**src/rtl/logic_vector_sequencer_if.sv**
```systemverilog
// Bundle between the vector sequencer and the logic block under test.
// The master side is the sequencer: it drives a..d and reports status; the slave side drives start and y.
interface logic_vector_sequencer_if;
   logic        start;
   logic        a;
   logic        b;
   logic        c;
   logic        d;
   logic        y;
   logic        busy;
   logic        done;
   logic [15:0] result;
   logic [4:0]  mismatch_cnt;
   logic        pass;

   modport master (
      input  start, y,
      output a, b, c, d, busy, done, result, mismatch_cnt, pass
   );

   modport slave (
      output start, y,
      input  a, b, c, d, busy, done, result, mismatch_cnt, pass
   );
endinterface

```
**src/rtl/logic_vector_sequencer.sv**
```systemverilog
// Sweeps vectors 0..LAST_VEC onto {a,b,c,d}, samples y after each dwell, and scores the result against EXPECTED.
// Optional macro SEQ_STOP_ON_FAIL_EN: abort the sweep on the first mismatching sample.
module logic_vector_sequencer #(
   parameter int unsigned DWELL    = 8,
   parameter int unsigned LAST_VEC = 15,
   parameter logic [15:0] EXPECTED = 16'h0000
) (
   input logic                      clk,
   input logic                      rst_n,
   logic_vector_sequencer_if.master bus
);

   typedef enum logic [1:0] {
      IDLE = 2'd0,
      RUN  = 2'd1,
      DONE = 2'd2
   } state_t;

   localparam logic [7:0] DWELL_LAST = 8'(DWELL - 1);
   localparam logic [3:0] LAST_IDX   = 4'(LAST_VEC);

   state_t      state_r,       state_nxt_s;
   logic [3:0]  vec_r,         vec_nxt_s;
   logic [7:0]  dwell_cnt_r,   dwell_cnt_nxt_s;
   logic [3:0]  drive_r,       drive_nxt_s;
   logic        busy_r,        busy_nxt_s;
   logic        done_r,        done_nxt_s;
   logic        pass_r,        pass_nxt_s;
   logic [15:0] result_r,      result_nxt_s;
   logic [4:0]  mismatch_r,    mismatch_nxt_s;
   logic        miss_s;
   logic [4:0]  mismatch_inc_s;
   logic        last_sample_s;

   function automatic logic bit_miss(input logic [15:0] exp_tt, input logic [3:0] idx, input logic obs);
      return (obs != exp_tt[idx]);
   endfunction

   // Next-state and next-output logic for the sweep FSM.
   always_comb begin
      state_nxt_s     = state_r;
      vec_nxt_s       = vec_r;
      dwell_cnt_nxt_s = dwell_cnt_r;
      drive_nxt_s     = drive_r;
      busy_nxt_s      = busy_r;
      done_nxt_s      = 1'b0;
      pass_nxt_s      = pass_r;
      result_nxt_s    = result_r;
      mismatch_nxt_s  = mismatch_r;
      miss_s          = bit_miss(EXPECTED, vec_r, bus.y);
      mismatch_inc_s  = mismatch_r + (miss_s ? 5'd1 : 5'd0);
`ifdef SEQ_STOP_ON_FAIL_EN
      last_sample_s   = (vec_r == LAST_IDX) || miss_s;
`else
      last_sample_s   = (vec_r == LAST_IDX);
`endif
      case (state_r)
         IDLE: begin
            if (bus.start) begin
               state_nxt_s     = RUN;
               vec_nxt_s       = 4'd0;
               dwell_cnt_nxt_s = 8'd0;
               drive_nxt_s     = 4'd0;
               busy_nxt_s      = 1'b1;
               pass_nxt_s      = 1'b0;
               result_nxt_s    = 16'h0000;
               mismatch_nxt_s  = 5'd0;
            end else begin
               drive_nxt_s = 4'd0;
               busy_nxt_s  = 1'b0;
            end
         end
         RUN: begin
            if (dwell_cnt_r == DWELL_LAST) begin
               dwell_cnt_nxt_s      = 8'd0;
               result_nxt_s[vec_r]  = bus.y;
               mismatch_nxt_s       = mismatch_inc_s;
               if (last_sample_s) begin
                  state_nxt_s = DONE;
                  drive_nxt_s = 4'd0;
                  busy_nxt_s  = 1'b0;
                  done_nxt_s  = 1'b1;
                  pass_nxt_s  = (mismatch_inc_s == 5'd0);
               end else begin
                  vec_nxt_s   = vec_r + 4'd1;
                  drive_nxt_s = vec_r + 4'd1;
               end
            end else begin
               dwell_cnt_nxt_s = dwell_cnt_r + 8'd1;
            end
         end
         DONE: begin
            state_nxt_s = IDLE;
            drive_nxt_s = 4'd0;
            busy_nxt_s  = 1'b0;
         end
         default: begin
            state_nxt_s = IDLE;
            drive_nxt_s = 4'd0;
            busy_nxt_s  = 1'b0;
         end
      endcase
   end

   // State and output registers; reset clears any partial sweep.
   always_ff @(posedge clk or negedge rst_n) begin
      if (!rst_n) begin
         state_r     <= IDLE;
         vec_r       <= 4'd0;
         dwell_cnt_r <= 8'd0;
         drive_r     <= 4'd0;
         busy_r      <= 1'b0;
         done_r      <= 1'b0;
         pass_r      <= 1'b0;
         result_r    <= 16'h0000;
         mismatch_r  <= 5'd0;
      end else begin
         state_r     <= state_nxt_s;
         vec_r       <= vec_nxt_s;
         dwell_cnt_r <= dwell_cnt_nxt_s;
         drive_r     <= drive_nxt_s;
         busy_r      <= busy_nxt_s;
         done_r      <= done_nxt_s;
         pass_r      <= pass_nxt_s;
         result_r    <= result_nxt_s;
         mismatch_r  <= mismatch_nxt_s;
      end
   end

   assign bus.a            = drive_r[3];
   assign bus.b            = drive_r[2];
   assign bus.c            = drive_r[1];
   assign bus.d            = drive_r[0];
   assign bus.busy         = busy_r;
   assign bus.done         = done_r;
   assign bus.pass         = pass_r;
   assign bus.result       = result_r;
   assign bus.mismatch_cnt = mismatch_r;

endmodule

```
**src/flat_wrapper.sv**
```systemverilog
// flat-port wrapper written by rule: the top's interface ports become plain ports
module logic_vector_sequencer_flat 
#(
   parameter int unsigned DWELL    = 8,
   parameter int unsigned LAST_VEC = 15,
   parameter logic [15:0] EXPECTED = 16'h0000
)
  (clk, rst_n, bus_start, bus_y, bus_a, bus_b, bus_c, bus_d, bus_busy, bus_done, bus_result, bus_mismatch_cnt, bus_pass);
  logic_vector_sequencer_if bus_i ();
  input logic clk;
  input logic rst_n;
  input wire logic [$bits(bus_i.start)-1:0] bus_start;
  input wire logic [$bits(bus_i.y)-1:0] bus_y;
  output wire logic [$bits(bus_i.a)-1:0] bus_a;
  output wire logic [$bits(bus_i.b)-1:0] bus_b;
  output wire logic [$bits(bus_i.c)-1:0] bus_c;
  output wire logic [$bits(bus_i.d)-1:0] bus_d;
  output wire logic [$bits(bus_i.busy)-1:0] bus_busy;
  output wire logic [$bits(bus_i.done)-1:0] bus_done;
  output wire logic [$bits(bus_i.result)-1:0] bus_result;
  output wire logic [$bits(bus_i.mismatch_cnt)-1:0] bus_mismatch_cnt;
  output wire logic [$bits(bus_i.pass)-1:0] bus_pass;
  assign bus_i.start = bus_start;
  assign bus_i.y = bus_y;
  assign bus_a = bus_i.a;
  assign bus_b = bus_i.b;
  assign bus_c = bus_i.c;
  assign bus_d = bus_i.d;
  assign bus_busy = bus_i.busy;
  assign bus_done = bus_i.done;
  assign bus_result = bus_i.result;
  assign bus_mismatch_cnt = bus_i.mismatch_cnt;
  assign bus_pass = bus_i.pass;
  logic_vector_sequencer #(.DWELL(DWELL), .LAST_VEC(LAST_VEC), .EXPECTED(EXPECTED)) u_core (.clk(clk), .rst_n(rst_n), .bus(bus_i));
endmodule
```
**config.mk**
```make
export PLATFORM = asap7
export DESIGN_NAME = logic_vector_sequencer_flat
export DESIGN_NICKNAME = d
export VERILOG_FILES = /design/src/rtl/logic_vector_sequencer_if.sv /design/src/rtl/logic_vector_sequencer.sv /design/src/flat_wrapper.sv
export SDC_FILE = /design/constraint.sdc
export NUM_CORES = 1
export LEC_CHECK = 0
export ABC_AREA = 1
export BUFFER_PORTS_ARGS = -buffer_cell BUFx2_ASAP7_75t_R
export CAP_MARGIN = 15
export CORE_MARGIN = 1.5
export CORE_UTILIZATION = 59
export CORNER = TC
export DETAILED_ROUTE_END_ITERATION = 8
export MAX_ROUTING_LAYER = M5
export PLACE_DENSITY = 0.84
export SETUP_SLACK_MARGIN = 15.0
export SYNTH_ARGS = -nofsm -noshare
export SYNTH_HDL_FRONTEND = slang
export SYNTH_SLANG_ARGS = --single-unit
export TNS_END_PERCENT = 1
```
**constraint.sdc**
```tcl
# times in ps, capacitances in fF
create_clock -name clk -period 310 [get_ports clk]
set_input_delay 15.5 -clock clk [delete_from_list [all_inputs] [get_ports clk]]
set_output_delay 15.5 -clock clk [all_outputs]
set_load 1 [all_outputs]
```
Word-level counts from Yosys, hierarchy flattened
Memories as Yosys holds them, arrays and structs flattened.
Index checks and enable logic that the tools add are counted.

storage, ports and cells
  output and inout port bits = 28
  bits in registers = 42
  memories = 1
  logic and storage cells = 69
  input port bits = 4
  bits in read-only memories = 16

operators by class
  mux-type cells = 36
  eq/ne operators = 8
  add/sub/neg operators = 3
  reductions and logical operators = 10
  order comparisons = 2

memory list
  memory            words  width  rd ports  clocked after memory_dff  write ports  line                          source
  (name not given)  16     1      1         0                         0            logic_vector_sequencer.sv:36  return (obs != exp_tt[idx]);

operators by type and width
  operator               count
  $mux W16               2
  $pmux W16 S2           1
  $mux W4                6
  $bwmux W16             1
  $mux W8                2
  $pmux W8 S2            1
  $mux W1                12
  $mux W5                2
  $pmux W5 S2            1
  $add A8 B1 Y8 const B  1
  $eq A8 B3 Y1 const B   1
  $pmux W4 S2            1
  $reduce_and A4 Y1      2
  $mux W2                3
  $reduce_and A3 Y1      2
  $add A5 B5 Y5          1
  $logic_not A5 Y1       1
  $lt A4 B5 Y1 const B   1
  $add A4 B1 Y4 const B  1
  $demux W1 S4           1
  $eq A4 B4 Y1 const B   1
  $ge A4 B1 Y1 const B   1
  $ne A2 B1 Y1 const B   2
  $ne A2 B2 Y1 const B   2
  8 further kinds        10

Longest topological paths before layout
Gate-level depths: netlist of run 1.

  depth after elaboration = 9
  depth in mapped cells = 8
  mapped depth without buffers = 8

Least setup slack after synthesis of run 1
OpenSTA, ideal clock, no wires.

  path kind = register to register
  start = reg u_core.dwell_cnt_r[0]
  end = reg u_core.result_r[1], in the netlist u_core.bus.result[1]
  stages on the path, launching flop included = 9
  data required time = 288.5 ps
  path slack = 50.2 ps
  data arrival time = 238.4 ps
  cell sequence = DFFASRHQNx1 NOR2x2 INVx3 NOR2x2 NAND2x2 AOI21x1 BUFx6f AO21x1 NAND2x2

on the way
  word-level cells in the longest chain between the ends = 3

ends and longest elaborated chain
  item                         line                           source
  start: declaration           logic_vector_sequencer.sv:24   logic [7:0] dwell_cnt_r, dwell_cnt_nxt_s;
  start signal: assignment     logic_vector_sequencer.sv:120  dwell_cnt_r <= dwell_cnt_nxt_s;
  $eq A8 B3 Y1                 logic_vector_sequencer.sv:74   if (dwell_cnt_r == DWELL_LAST) begin
  $ne A2 B1 Y1 (no line)       n/a
  $reduce_and A3 Y1 (no line)  n/a
  end signal: assignment       logic_vector_sequencer.sv:125  result_r <= result_nxt_s;
  end: declaration             logic_vector_sequencer.sv:29   logic [15:0] result_r, result_nxt_s;

Every way passes these cells.
A chain may end at the register's enable or synchronous reset.

Worst setup path in the final report of run 1
  start = reg u_core.dwell_cnt_r[0]
  end = reg u_core.result_r[14], in the netlist u_core.bus.result[14]

Same word-level chain as after synthesis.

==> results_tabular.tex, run 1 <==
\begin{tabular}{lr}
\hline
Metric & Value \\
\hline
\multicolumn{2}{l}{\textbf{Status}} \\
Outcome & finished, final reports clean \\
\multicolumn{2}{l}{\textbf{Routing}} \\
Average detailed-routed wire length per instance & 1.60 µm \\
Amount of wire on M4 after detailed routing & 47 µm \\
DRC marker count from the first detailed-route iteration & 56 \\
Total vias in the final route & 2566 \\
Antenna violation net count after detailed routing & 0 \\
M3 Routed Length & 343 µm \\
Via-per-instance ratio & 6.12 \\
Number of DRC violations after detailed routing & 0 \\
Number of search-and-repair iterations in the first detailed-routing pass & 4 \\
Final wirelength & 669 µm \\
Routed length on M2 & 252 µm \\
\multicolumn{2}{l}{\textbf{Critical path}} \\
Reg-to-reg setup timing slack & 26 ps \\
Crit Path Category & flip-flop to flip-flop \\
Top delay family on crit path & flip-flops \\
Launch instance of the worst register-to-register path & u\_core.dwell\_cnt\_r[0] \\
Kind of end point of the critical path & flip-flop \\
Highest cell delay on the worst timing path & 81 ps \\
Critical Path Source Type & flip-flop \\
R2r worst-path depth & 8 \\
Highest-delay cell along the critical path & DFFASRHQNx1\_ASAP7\_75t\_R \\
Critical Path AT & 321 ps \\
Required arrival time at the worst endpoint & 347 ps \\
Crit path max fanout & 24 \\
Cells along the critical path & NOR2x2 > INVx3 > NOR2x2 > NAND2x2 > AOI21x1 > BUFx6f > AO21x1 > NAND2x2 \\
Total buffers and inverters traversed by the critical path & 2 \\
End of the worst register-to-register path & u\_core.bus.result[14] \\
\multicolumn{2}{l}{\textbf{Logic synthesis}} \\
XOR/XNOR Fraction of Synth Area & 1.27\% \\
Post-synthesis share of cell area spent on full adders, half adders and majority gates & 0\% \\
Post-synthesis compound-gate area fraction & 16.9\% \\
Area share of and/or/nand/nor cells after synthesis & 31.4\% \\
FF+latch count, synth & 42 \\
Number of distinct standard cells referenced by the synthesized netlist & 30 \\
Area fraction of the dominant cell type after synthesis & 41.9\% \\
Sequential cell area fraction in the yosys report & 41.9\% \\
Primary flip-flop cell chosen by synthesis mapping & DFFASRHQNx1\_ASAP7\_75t\_R \\
Mean instance size in the synthesized netlist & 0.137 µm² \\
Mapped Cells & 278 \\
Fraction of registers with async set or reset after synthesis & 100\% \\
Top post-synthesis cells by area & DFFASRHQNx1\_ASAP7\_75t\_R 42\%, NAND3x1\_ASAP7\_75t\_R 7.2\%, AO21x1\_ASAP7\_75t\_R 7.1\% \\
Cell type with the largest total area after synthesis & DFFASRHQNx1\_ASAP7\_75t\_R \\
Main combinational cell family by area after synthesis & simple AND/OR/NAND/NOR gates \\
Count of warnings emitted by yosys & 1 \\
Syn Std Cell Area & 38.0 µm² \\
\multicolumn{2}{l}{\textbf{Die}} \\
Core area & 62.6 µm² \\
Number of standard-cell rows in the floorplan & 29 \\
Die Y-Extent & 11.0 µm \\
Die width & 11.0 µm \\
Effective utilization at floorplan & 60.7\% \\
Full die area & 122 µm² \\
Boundary Pins & 32 \\
\multicolumn{2}{l}{\textbf{Global routing}} \\
Maximum number of pins on one net before global-route repair & 43 \\
All-Layer GR Usage & 9.13\% \\
Number of global-route vias before repair & 2439 \\
Total gr overflow & 0 \\
Wire length of the first global-routing pass & 1130 µm \\
\multicolumn{2}{l}{\textbf{Timing}} \\
Pins over their slew limit & 0 \\
Setup repair after global routing missed its margin & no \\
Worst Clk Skew & 5.47 ps \\
Worst-case setup margin in the final layout & 26.3 ps \\
Ratio of final minimum period to clock period & 91.5\% \\
Worst Max-Slew Pin Slew & 185 ps \\
Final hold viol count & 0 \\
Max\_slew headroom & 42.2\% \\
Achievable Freq & 3520 MHz \\
Shortest clock period the worst path allows after layout & 284 ps \\
Final hold slack & 6.49 ps \\
TNS Setup & 0 ps \\
Final count of negative-setup-slack endpoints & 0 \\
\multicolumn{2}{l}{\textbf{Power and ir drop}} \\
Part of the power in registers & 38.8\% \\
Max IR drop VDD & 3370 µV \\
Switching Fraction & 42.0\% \\
Logic gate share of total power & 46.4\% \\
Power dissipated by switching net loads & 279 µW \\
Static Leakage & 0.0311 µW \\
Pwr Density & 14900 nW/µm² \\
Clock network fraction of design power & 14.8\% \\
Internal Dissipation & 385 µW \\
\multicolumn{2}{l}{\textbf{Final layout}} \\
Area growth from synthesis to layout & 17.7\% \\
Post-layout net count & 364 \\
Fraction of final layout cells sized beyond drive strength 1 & 25.2\% \\
Antenna fix cells & 0 \\
Number of inserted filler cells in the final layout & 357 \\
Post-route cell area & 44.7 µm² \\
\multicolumn{2}{l}{\textbf{Clocking}} \\
Total CTS buffers & 5 \\
Buffer depth of the longest clock path & 2 \\
H-tree lvl count & 2 \\
Clock-pin slew of the registers on the worst-case setup and hold paths & 39 ps \\
Clock network latency to the later pin of the worst-skew pair & 55 ps \\
TritonCTS clock tree & done \\
Clock tree root buffer cell & BUFx2\_ASAP7\_75t\_R \\
Total of cells resized after clock tree synthesis & 0 \\
Sink count of the clock tree & 42 \\
\multicolumn{2}{l}{\textbf{Placed design}} \\
Gpl congestion & 0.574 \\
Placed cell area & 43.7 µm² \\
Worst slack at placement & 31.1 ps \\
Count of input and output buffers & 31 \\
HPWL after DPL & 515 µm \\
\multicolumn{2}{l}{\textbf{Hold path}} \\
Min-Delay Path Class & input port to async pin \\
\multicolumn{2}{l}{\textbf{Job}} \\
Max-cap violation count & 0 \\
\hline
\end{tabular}
-- cells in the mapped netlist (2+ instances only) --
| cell type | instances |
|---|---|
| AND3x1_ASAP7_75t_R | 6 |
| OAI21x1_ASAP7_75t_R | 19 |
| AO32x1_ASAP7_75t_R | 2 |
| BUFx2_ASAP7_75t_R | 2 |
| BUFx6f_ASAP7_75t_R | 3 |
| OAI22x1_ASAP7_75t_R | 4 |
| OR2x2_ASAP7_75t_R | 3 |
| AND4x1_ASAP7_75t_R | 2 |
| AND2x2_ASAP7_75t_R | 19 |
| NOR2x1_ASAP7_75t_R | 20 |
| OR3x1_ASAP7_75t_R | 6 |
| NOR3x1_ASAP7_75t_R | 2 |
| NAND3x1_ASAP7_75t_R | 17 |
| XOR2x2_ASAP7_75t_R | 2 |
| AO21x1_ASAP7_75t_R | 31 |
| DFFASRHQNx1_ASAP7_75t_R | 42 |
| AOI21x1_ASAP7_75t_R | 5 |
| NAND2x1_ASAP7_75t_R | 26 |
| NAND2x2_ASAP7_75t_R | 5 |
| INVx2_ASAP7_75t_R | 3 |
| NOR2x2_ASAP7_75t_R | 3 |
| BUFx3_ASAP7_75t_R | 5 |
| INVx1_ASAP7_75t_R | 44 |
-- repair_timing --
action / CTS / global route
endpoints found under the hold margin: 44 / 0
setup buffers: 0 / 0
endpoints found under the setup margin: 0 / 0
hold buffers: 3 / 0
-- stage by stage --
step,power [µW],std cells,util (%)
2_1_floorplan,502,319,-
3_3_place_gp,564,408,69.8
3_5_place_dp,572,408,69.8
4_1_cts,666,419,71.5
5_1_grt,691,419,71.5
6_report,664,419,71.5
-- worst max-delay path by stage --
stage | startpoint | to | slack, ps | cells past startpoint
floorplan | u_core.dwell_cnt_r[0] | u_core.bus.result[1] | 50 | 8
global placement | u_core.dwell_cnt_r[0] | u_core.vec_r[2] | 36 | 8
detailed placement | u_core.dwell_cnt_r[0] | u_core.vec_r[2] | 31 | 8
CTS | u_core.dwell_cnt_r[0] | u_core.bus.result[14] | 28 | 8
global route | u_core.dwell_cnt_r[0] | u_core.bus.result[14] | 16 | 8
finish | u_core.dwell_cnt_r[0] | u_core.bus.result[14] | 26 | 8
-- routing by layer --
layer / share of wire [%] / GRT usage (%)
M2: 38 / 16.1
M3: 51 / 14.2
M4: 7.0 / 1.63
M5: 3.7 / 2.16
M6: 0 / -
M7: 0 / -
-- flip-flops by register name, indices dropped and copies added (netlist names) --
name,flops
u_core.bus.busy,1
u_core.bus.pass,1
u_core.bus.result,16
u_core.vec_r,4
u_core.bus.mismatch_cnt,5
u_core.bus.done,1
u_core.state_r,2
u_core.dwell_cnt_r,8
u_core.drive_r,4
-- area by class of cell --
cell class | count | area (µm²) | area share [%]
timing repair buffer | 44 | 3.41 | 7.63
sequential | 42 | 15.9 | 35.6
tie | 42 | 1.84 | 4.11
inverter | 48 | 2.17 | 4.86
clock inverter | 1 | 0.0729 | 0.163
multi-input combinational | 177 | 18.8 | 42.1
clock buffer | 7 | 0.773 | 1.73
tap | 58 | 1.69 | 3.78
-- cell families after synthesis --
family,after synthesis
AOI/OAI and AO/OA,62
xor gates and xnor gates,3
buffers and inverters,58
DFF,42
other,1
and+or+nand+nor,112
-- cell usage in the layout (no fill, tap or decap), types with 2 or more instances in the layout --
master | synthesis | layout
BUFx2_ASAP7_75t_R | 2 | 39
NAND2x1_ASAP7_75t_R | 26 | 26
BUFx10_ASAP7_75t_R | 0 | 2
AOI21x1_ASAP7_75t_R | 5 | 5
AND2x2_ASAP7_75t_R | 19 | 19
AO21x1_ASAP7_75t_R | 31 | 31
NOR2x1_ASAP7_75t_R | 20 | 20
INVx1_ASAP7_75t_R | 44 | 44
NAND2x2_ASAP7_75t_R | 5 | 5
INVx3_ASAP7_75t_R | 1 | 2
DFFASRHQNx1_ASAP7_75t_R | 42 | 42
XOR2x2_ASAP7_75t_R | 2 | 2
AND3x1_ASAP7_75t_R | 6 | 6
AO32x1_ASAP7_75t_R | 2 | 2
OAI22x1_ASAP7_75t_R | 4 | 4
OR3x1_ASAP7_75t_R | 6 | 6
NOR3x1_ASAP7_75t_R | 2 | 2
AND4x1_ASAP7_75t_R | 2 | 2
BUFx3_ASAP7_75t_R | 5 | 9
OAI21x1_ASAP7_75t_R | 19 | 19
OR2x2_ASAP7_75t_R | 3 | 3
NAND3x1_ASAP7_75t_R | 17 | 17
NOR2x2_ASAP7_75t_R | 3 | 3
INVx2_ASAP7_75t_R | 3 | 3
TIEHIx1_ASAP7_75t_R | 1 | 42
-- power by group through the flow --
stage | clock [µW] | sequential, µW | combinational, µW
global route | 103 | 261 | 327
detailed placement | 0 | 263 | 308
global placement | 0 | 261 | 303
CTS | 98.4 | 258 | 310
finish | 98.0 | 258 | 308
floorplan | 0 | 256 | 247
(Power assumes the default switching activity.)
==> run 2: changes to the inputs <==
- ABC_AREA: 1 -> not set
- SLEW_MARGIN: not set -> 10
==> results_tabular.tex, run 2 <==
\begin{tabular}{lr}
\hline
Metric & Value \\
\hline
\multicolumn{2}{l}{\textbf{Global routing}} \\
Maximum number of pins on one net before global-route repair & 43 \\
Wire length of the first global-routing pass & 1240 µm \\
All-Layer GR Usage & 10.1\% \\
Total gr overflow & 0 \\
Number of global-route vias before repair & 2520 \\
\multicolumn{2}{l}{\textbf{Final layout}} \\
Highest-count cells in the layout ignoring fill and taps & 42 x INVx1\_ASAP7\_75t\_R, 42 x DFFASRHQNx1\_ASAP7\_75t\_R, 42 x TIEHIx1\_ASAP7\_75t\_R \\
Fraction of final layout cells sized beyond drive strength 1 & 30.6\% \\
Largest register FFs & 16 \\
Area used by sequential logic in the layout & 15.9 µm² \\
Number of inserted filler cells in the final layout & 304 \\
Non-filler cells, final & 399 \\
Area growth from synthesis to layout & 17.7\% \\
Post-layout net count & 346 \\
Antenna fix cells & 0 \\
Multi-input gate area in the final layout & 18.3 µm² \\
\multicolumn{2}{l}{\textbf{Logic synthesis}} \\
Primary flip-flop cell chosen by synthesis mapping & DFFASRHQNx1\_ASAP7\_75t\_R \\
Number of distinct standard cells referenced by the synthesized netlist & 33 \\
Sequential cell area fraction in the yosys report & 42.8\% \\
Top post-synthesis cells by area & DFFASRHQNx1\_ASAP7\_75t\_R 43\%, OA211x2\_ASAP7\_75t\_R 6.6\%, INVx1\_ASAP7\_75t\_R 4.9\% \\
Most frequent cells after synthesis & 42 x DFFASRHQNx1\_ASAP7\_75t\_R, 42 x INVx1\_ASAP7\_75t\_R, 21 x OA211x2\_ASAP7\_75t\_R, 17 x AO21x1\_ASAP7\_75t\_R \\
Mapped Cells & 264 \\
Area fraction of the dominant cell type after synthesis & 42.8\% \\
Fraction of registers with async set or reset after synthesis & 100\% \\
Mean instance size in the synthesized netlist & 0.141 µm² \\
FF+latch count, synth & 42 \\
Count of warnings emitted by yosys & 1 \\
Syn Std Cell Area & 37.2 µm² \\
Cell type with the largest total area after synthesis & DFFASRHQNx1\_ASAP7\_75t\_R \\
\multicolumn{2}{l}{\textbf{Clocking}} \\
TritonCTS clock tree & done \\
Clock network latency to the later pin of the worst-skew pair & 55 ps \\
Total CTS buffers & 5 \\
Buffer depth of the longest clock path & 2 \\
Clock tree root buffer cell & BUFx2\_ASAP7\_75t\_R \\
Clock-pin slew of the registers on the worst-case setup and hold paths & 38 ps \\
Total of cells resized after clock tree synthesis & 0 \\
H-tree lvl count & 2 \\
Sink count of the clock tree & 42 \\
\multicolumn{2}{l}{\textbf{Critical path}} \\
End of the worst register-to-register path & u\_core.bus.mismatch\_cnt[0] \\
Kind of end point of the critical path & flip-flop \\
Crit path max fanout & 10 \\
Critical Path AT & 345 ps \\
Launch instance of the worst register-to-register path & u\_core.dwell\_cnt\_r[5] \\
Crit Path Category & flip-flop to flip-flop \\
R2r worst-path depth & 4 \\
Reg-to-reg setup timing slack & 18 ps \\
Required arrival time at the worst endpoint & 363 ps \\
Critical Path Source Type & flip-flop \\
\multicolumn{2}{l}{\textbf{Die}} \\
Die width & 10.9 µm \\
Die Y-Extent & 10.9 µm \\
Full die area & 120 µm² \\
Number of standard-cell rows in the floorplan & 28 \\
Core area & 59.6 µm² \\
Boundary Pins & 32 \\
Effective utilization at floorplan & 62.4\% \\
\multicolumn{2}{l}{\textbf{Power and ir drop}} \\
Max IR drop VDD & 1920 µV \\
Pwr Density & 5520 nW/µm² \\
Static Leakage & 0.0364 µW \\
\multicolumn{2}{l}{\textbf{Timing}} \\
Achievable Freq & 3430 MHz \\
Worst Max-Slew Pin Slew & 187 ps \\
Worst-case setup margin in the final layout & 18.1 ps \\
Final hold viol count & 0 \\
Max\_slew headroom & 41.7\% \\
Ratio of final minimum period to clock period & 94.2\% \\
Pins over their slew limit & 0 \\
Worst Clk Skew & 5.79 ps \\
Setup repair after global routing missed its margin & yes \\
Final count of negative-setup-slack endpoints & 0 \\
Shortest clock period the worst path allows after layout & 292 ps \\
TNS Setup & 0 ps \\
\multicolumn{2}{l}{\textbf{Routing}} \\
Total vias in the final route & 2866 \\
Number of search-and-repair iterations in the first detailed-routing pass & 3 \\
Number of DRC violations after detailed routing & 0 \\
Via-per-instance ratio & 7.18 \\
Antenna violation net count after detailed routing & 0 \\
Final wirelength & 767 µm \\
Average detailed-routed wire length per instance & 1.92 µm \\
DRC marker count from the first detailed-route iteration & 113 \\
\multicolumn{2}{l}{\textbf{Placed design}} \\
Count of input and output buffers & 31 \\
Placed cell count & 388 \\
HPWL after DPL & 555 µm \\
Worst slack at placement & 25.1 ps \\
Gpl congestion & 0.598 \\
\multicolumn{2}{l}{\textbf{Status}} \\
Outcome & finished, final reports clean \\
\multicolumn{2}{l}{\textbf{Job}} \\
Max-cap violation count & 0 \\
\multicolumn{2}{l}{\textbf{Hold path}} \\
Min-Delay Path Class & input port to async pin \\
\hline
\end{tabular}
==> run 2: metrics by stage <==
step                      utilization [%]  hold WS (ps)  area, µm²  power [µW]
final                                73.5          3.36       43.8         242
after global routing                 73.5          7.96       43.8         249
after CTS                            73.2          1.23       43.6         242
after detailed placement             71.7          55.3       42.7         151
after global placement               71.7          54.9       42.7         151
after floorplan                         -         -5.66       39.0         141
==> run 2: layout make-up <==
cell class	count	area share, %
Inverter	42	4.20
Tap cell	56	3.73
Sequential cell	42	36.4
Tie cell	42	4.20
Timing Repair Buffer	45	7.89
Multi-Input combinational cell	164	41.8
Clock buffer	8	1.86
==> run 2: how the worst max path moves through the flow <==
stage	from	to	depth (start not counted)
2_1_floorplan	u_core.dwell_cnt_r[1]	u_core.bus.result[2]	5
3_3_place_gp	u_core.dwell_cnt_r[1]	u_core.bus.result[2]	4
3_5_place_dp	u_core.dwell_cnt_r[5]	u_core.bus.mismatch_cnt[0]	4
5_1_grt	u_core.dwell_cnt_r[5]	u_core.bus.mismatch_cnt[0]	4
4_1_cts	u_core.dwell_cnt_r[0]	u_core.dwell_cnt_r[6]	5
6_report	u_core.dwell_cnt_r[5]	u_core.bus.mismatch_cnt[0]	4
==> run 2: per-layer routing <==
metal	wire (µm)	vias to the layer above	GRT usage, %
M7	0	-	-
M6	0	0	-
M5	21	0	2.01
M4	91	23	1.92
M3	367	233	14.4
M2	287	1559	19.4
M1	-	1051	-
==> run 2: kinds of logic (layout without fill, tap and decap cells) <==
logic type / count (synthesis) / count (layout) / synth area share (%)
DFF: 42 / 42 / 42.8
buffers and inverters: 57 / 95 / 7.95
other: 1 / 42 / 0.118
and+or+nand+nor: 87 / 87 / 23.5
AOI/OAI and AO/OA: 75 / 75 / 24.8
xor gates and xnor gates: 2 / 2 / 0.862
==> run 2: timing repair <==
item | 4_1_cts | 5_1_grt
endpoints found under the setup margin | 0 | 2
setup buffers | 0 | 1
endpoints found under the hold margin | 42 | 1
hold buffers | 1 | 1
==> run 2: worst max-delay path, cell delays in order (launching register included) <==
cell	delay (ps)
DFFASRHQNx1_ASAP7_75t_R	80
AND5x2_ASAP7_75t_R	58
AOI211x1_ASAP7_75t_R	67
OR4x2_ASAP7_75t_R	64
OA21x2_ASAP7_75t_R	19
==> run 2: report_power, final <==
group	leakage, µW	internal [µW]	switching [µW]
clock	0.000955	43.8	50.6
combinational	0.0281	8.30	14.5
sequential	0.00737	119	5.10
==> run 3: changes to the inputs <==
- MAX_ROUTING_LAYER: M5 -> not set
==> results_tabular.tex, run 3 (synthesis gave the netlist of run 2 again) <==
\begin{tabular}{lr}
\hline
Metric & Value \\
\hline
\multicolumn{2}{l}{\textbf{Clocking}} \\
Sink count of the clock tree & 42 \\
Clock-pin slew of the registers on the worst-case setup and hold paths & 38 ps \\
TritonCTS clock tree & done \\
Total CTS buffers & 5 \\
Clock network latency to the later pin of the worst-skew pair & 56 ps \\
H-tree lvl count & 2 \\
Total of cells resized after clock tree synthesis & 0 \\
Clock tree root buffer cell & BUFx2\_ASAP7\_75t\_R \\
Buffer depth of the longest clock path & 2 \\
\multicolumn{2}{l}{\textbf{Routing}} \\
Number of search-and-repair iterations in the first detailed-routing pass & 3 \\
Via-per-instance ratio & 7.13 \\
Antenna violation net count after detailed routing & 0 \\
Number of DRC violations after detailed routing & 0 \\
Final wirelength & 764 µm \\
Average detailed-routed wire length per instance & 1.91 µm \\
DRC marker count from the first detailed-route iteration & 93 \\
Total vias in the final route & 2843 \\
\multicolumn{2}{l}{\textbf{Power and ir drop}} \\
Static Leakage & 0.0367 µW \\
Max IR drop VDD & 1570 µV \\
Pwr Density & 5570 nW/µm² \\
\multicolumn{2}{l}{\textbf{Timing}} \\
Shortest clock period the worst path allows after layout & 290 ps \\
Final count of negative-setup-slack endpoints & 0 \\
Setup repair after global routing missed its margin & yes \\
Pins over their slew limit & 0 \\
Max\_slew headroom & 42.1\% \\
Worst Clk Skew & 6.65 ps \\
Worst Max-Slew Pin Slew & 185 ps \\
Ratio of final minimum period to clock period & 93.7\% \\
TNS Setup & 0 ps \\
Final hold slack & 4.20 ps \\
Achievable Freq & 3440 MHz \\
Final hold viol count & 0 \\
\multicolumn{2}{l}{\textbf{Critical path}} \\
Crit path max fanout & 5 \\
Critical Path Source Type & flip-flop \\
Crit Path Category & flip-flop to flip-flop \\
Reg-to-reg setup timing slack & 20 ps \\
Cells along the critical path & BUFx3 > OR3x1 > OR5x1 > XOR2x2 > AND2x2 \\
Kind of end point of the critical path & flip-flop \\
Highest-delay cell along the critical path & DFFASRHQNx1\_ASAP7\_75t\_R \\
Highest cell delay on the worst timing path & 83 ps \\
Required arrival time at the worst endpoint & 349 ps \\
Critical Path AT & 330 ps \\
\multicolumn{2}{l}{\textbf{Placed design}} \\
Gpl congestion & 0.537 \\
HPWL after DPL & 570 µm \\
Count of input and output buffers & 31 \\
\multicolumn{2}{l}{\textbf{Final layout}} \\
Fraction of final layout cells sized beyond drive strength 1 & 30.6\% \\
Largest register FFs & 16 \\
Core Util, Final & 73.6\% \\
Number of inserted filler cells in the final layout & 309 \\
Antenna fix cells & 0 \\
Post-layout net count & 346 \\
Area growth from synthesis to layout & 17.9\% \\
Highest-count cells in the layout ignoring fill and taps & 42 x INVx1\_ASAP7\_75t\_R, 42 x DFFASRHQNx1\_ASAP7\_75t\_R, 42 x TIEHIx1\_ASAP7\_75t\_R \\
\multicolumn{2}{l}{\textbf{Die}} \\
Full die area & 120 µm² \\
Number of standard-cell rows in the floorplan & 28 \\
Die width & 10.9 µm \\
Core area & 59.6 µm² \\
Die Y-Extent & 10.9 µm \\
Effective utilization at floorplan & 62.4\% \\
Boundary Pins & 32 \\
\multicolumn{2}{l}{\textbf{Global routing}} \\
Total gr overflow & 0 \\
Maximum number of pins on one net before global-route repair & 43 \\
Wire length of the first global-routing pass & 1240 µm \\
Number of global-route vias before repair & 2560 \\
All-Layer GR Usage & 7.84\% \\
\multicolumn{2}{l}{\textbf{Job}} \\
Max-cap violation count & 0 \\
\multicolumn{2}{l}{\textbf{Status}} \\
Outcome & finished, final reports clean \\
\multicolumn{2}{l}{\textbf{Hold path}} \\
Min-Delay Path Class & input port to async pin \\
\hline
\end{tabular}
==> run 3: changes by cell type in the layout (fill, tap and decap cells not counted) <==
cell	before	now
BUFx10_ASAP7_75t_R	1	2
BUFx2_ASAP7_75t_R	39	38
BUFx3_ASAP7_75t_R	12	11
BUFx6f_ASAP7_75t_R	0	1
BUFx8_ASAP7_75t_R	1	0
INVx3_ASAP7_75t_R	0	1
==> run 3: area by class of cell <==
| class | count | area [µm²] | share of cell area, % |
|---|---|---|---|
| clock inverter | 1 | 0.0729 | 0.166 |
| clock buffer | 7 | 0.773 | 1.76 |
| sequential | 42 | 15.9 | 36.3 |
| tie | 42 | 1.84 | 4.19 |
| tap | 56 | 1.63 | 3.72 |
| timing repair buffer | 45 | 3.51 | 8.01 |
| inverter | 42 | 1.84 | 4.19 |
| multi-input combinational | 164 | 18.3 | 41.7 |
==> run 3: layer usage <==
metal | up-vias | track usage, % | routed length, µm
M3 | 239 | 15.3 | 371
M6 | 0 | 0 | 0
M5 | 0 | 1.94 | 18
M4 | 21 | 2.48 | 103
M2 | 1532 | 18.4 | 270
M7 | - | 0 | 0
M1 | 1051 | - | -
==> run 3: final timing paths <==
kind,startpoint,end,cells past startpoint
worst min register to register,u_core.bus.result[11],u_core.bus.result[11],1
max in group asynchronous,rst_n,u_core.vec_r[2],2
worst min-delay path,rst_n,u_core.bus.mismatch_cnt[1],2
min in group clk,bus_start,u_core.bus.pass,4
worst max-delay path,u_core.dwell_cnt_r[0],u_core.dwell_cnt_r[6],5
worst max register to register,u_core.dwell_cnt_r[0],u_core.dwell_cnt_r[6],5
==> run 3: through the flow <==
| stage | total power (µW) | worst slack, ps | cell area [µm²] | cells |
|---|---|---|---|---|
| 6_report | 244 | 19.6 | 43.9 | 399 |
| 5_1_grt | 251 | 13.1 | 43.9 | 399 |
| 4_1_cts | 245 | 19.9 | 43.7 | 398 |
| 3_5_place_dp | 151 | 25.8 | 42.7 | 388 |
| 3_3_place_gp | 151 | 29.1 | 42.7 | 388 |
| 2_1_floorplan | 141 | 31.2 | 39.0 | 305 |
==> run 3: what timing repair did <==
| action | CTS | global route |
|---|---|---|
| hold buffers | 2 | 0 |
| setup buffers | 0 | 1 |
| setup endpoints to repair | 0 | 3 |
| endpoints found under the hold margin | 43 | 0 |
==> run 3: report_power, final <==
part | switching (µW) | total [µW] | internal (µW)
Sequential | 5.15 | 125 | 119
Combinational | 14.5 | 22.8 | 8.30
Clock | 52.4 | 97.1 | 44.7
Total | 72.0 | 244 | 172
==> run 3: worst max-delay path: cells and delay by family (launching register included) <==
kind	cells	cell delay, ps
AND/OR/NAND/NOR	3	118
buffers and inverters	1	34
flip-flops	1	83
XOR/XNOR	1	40
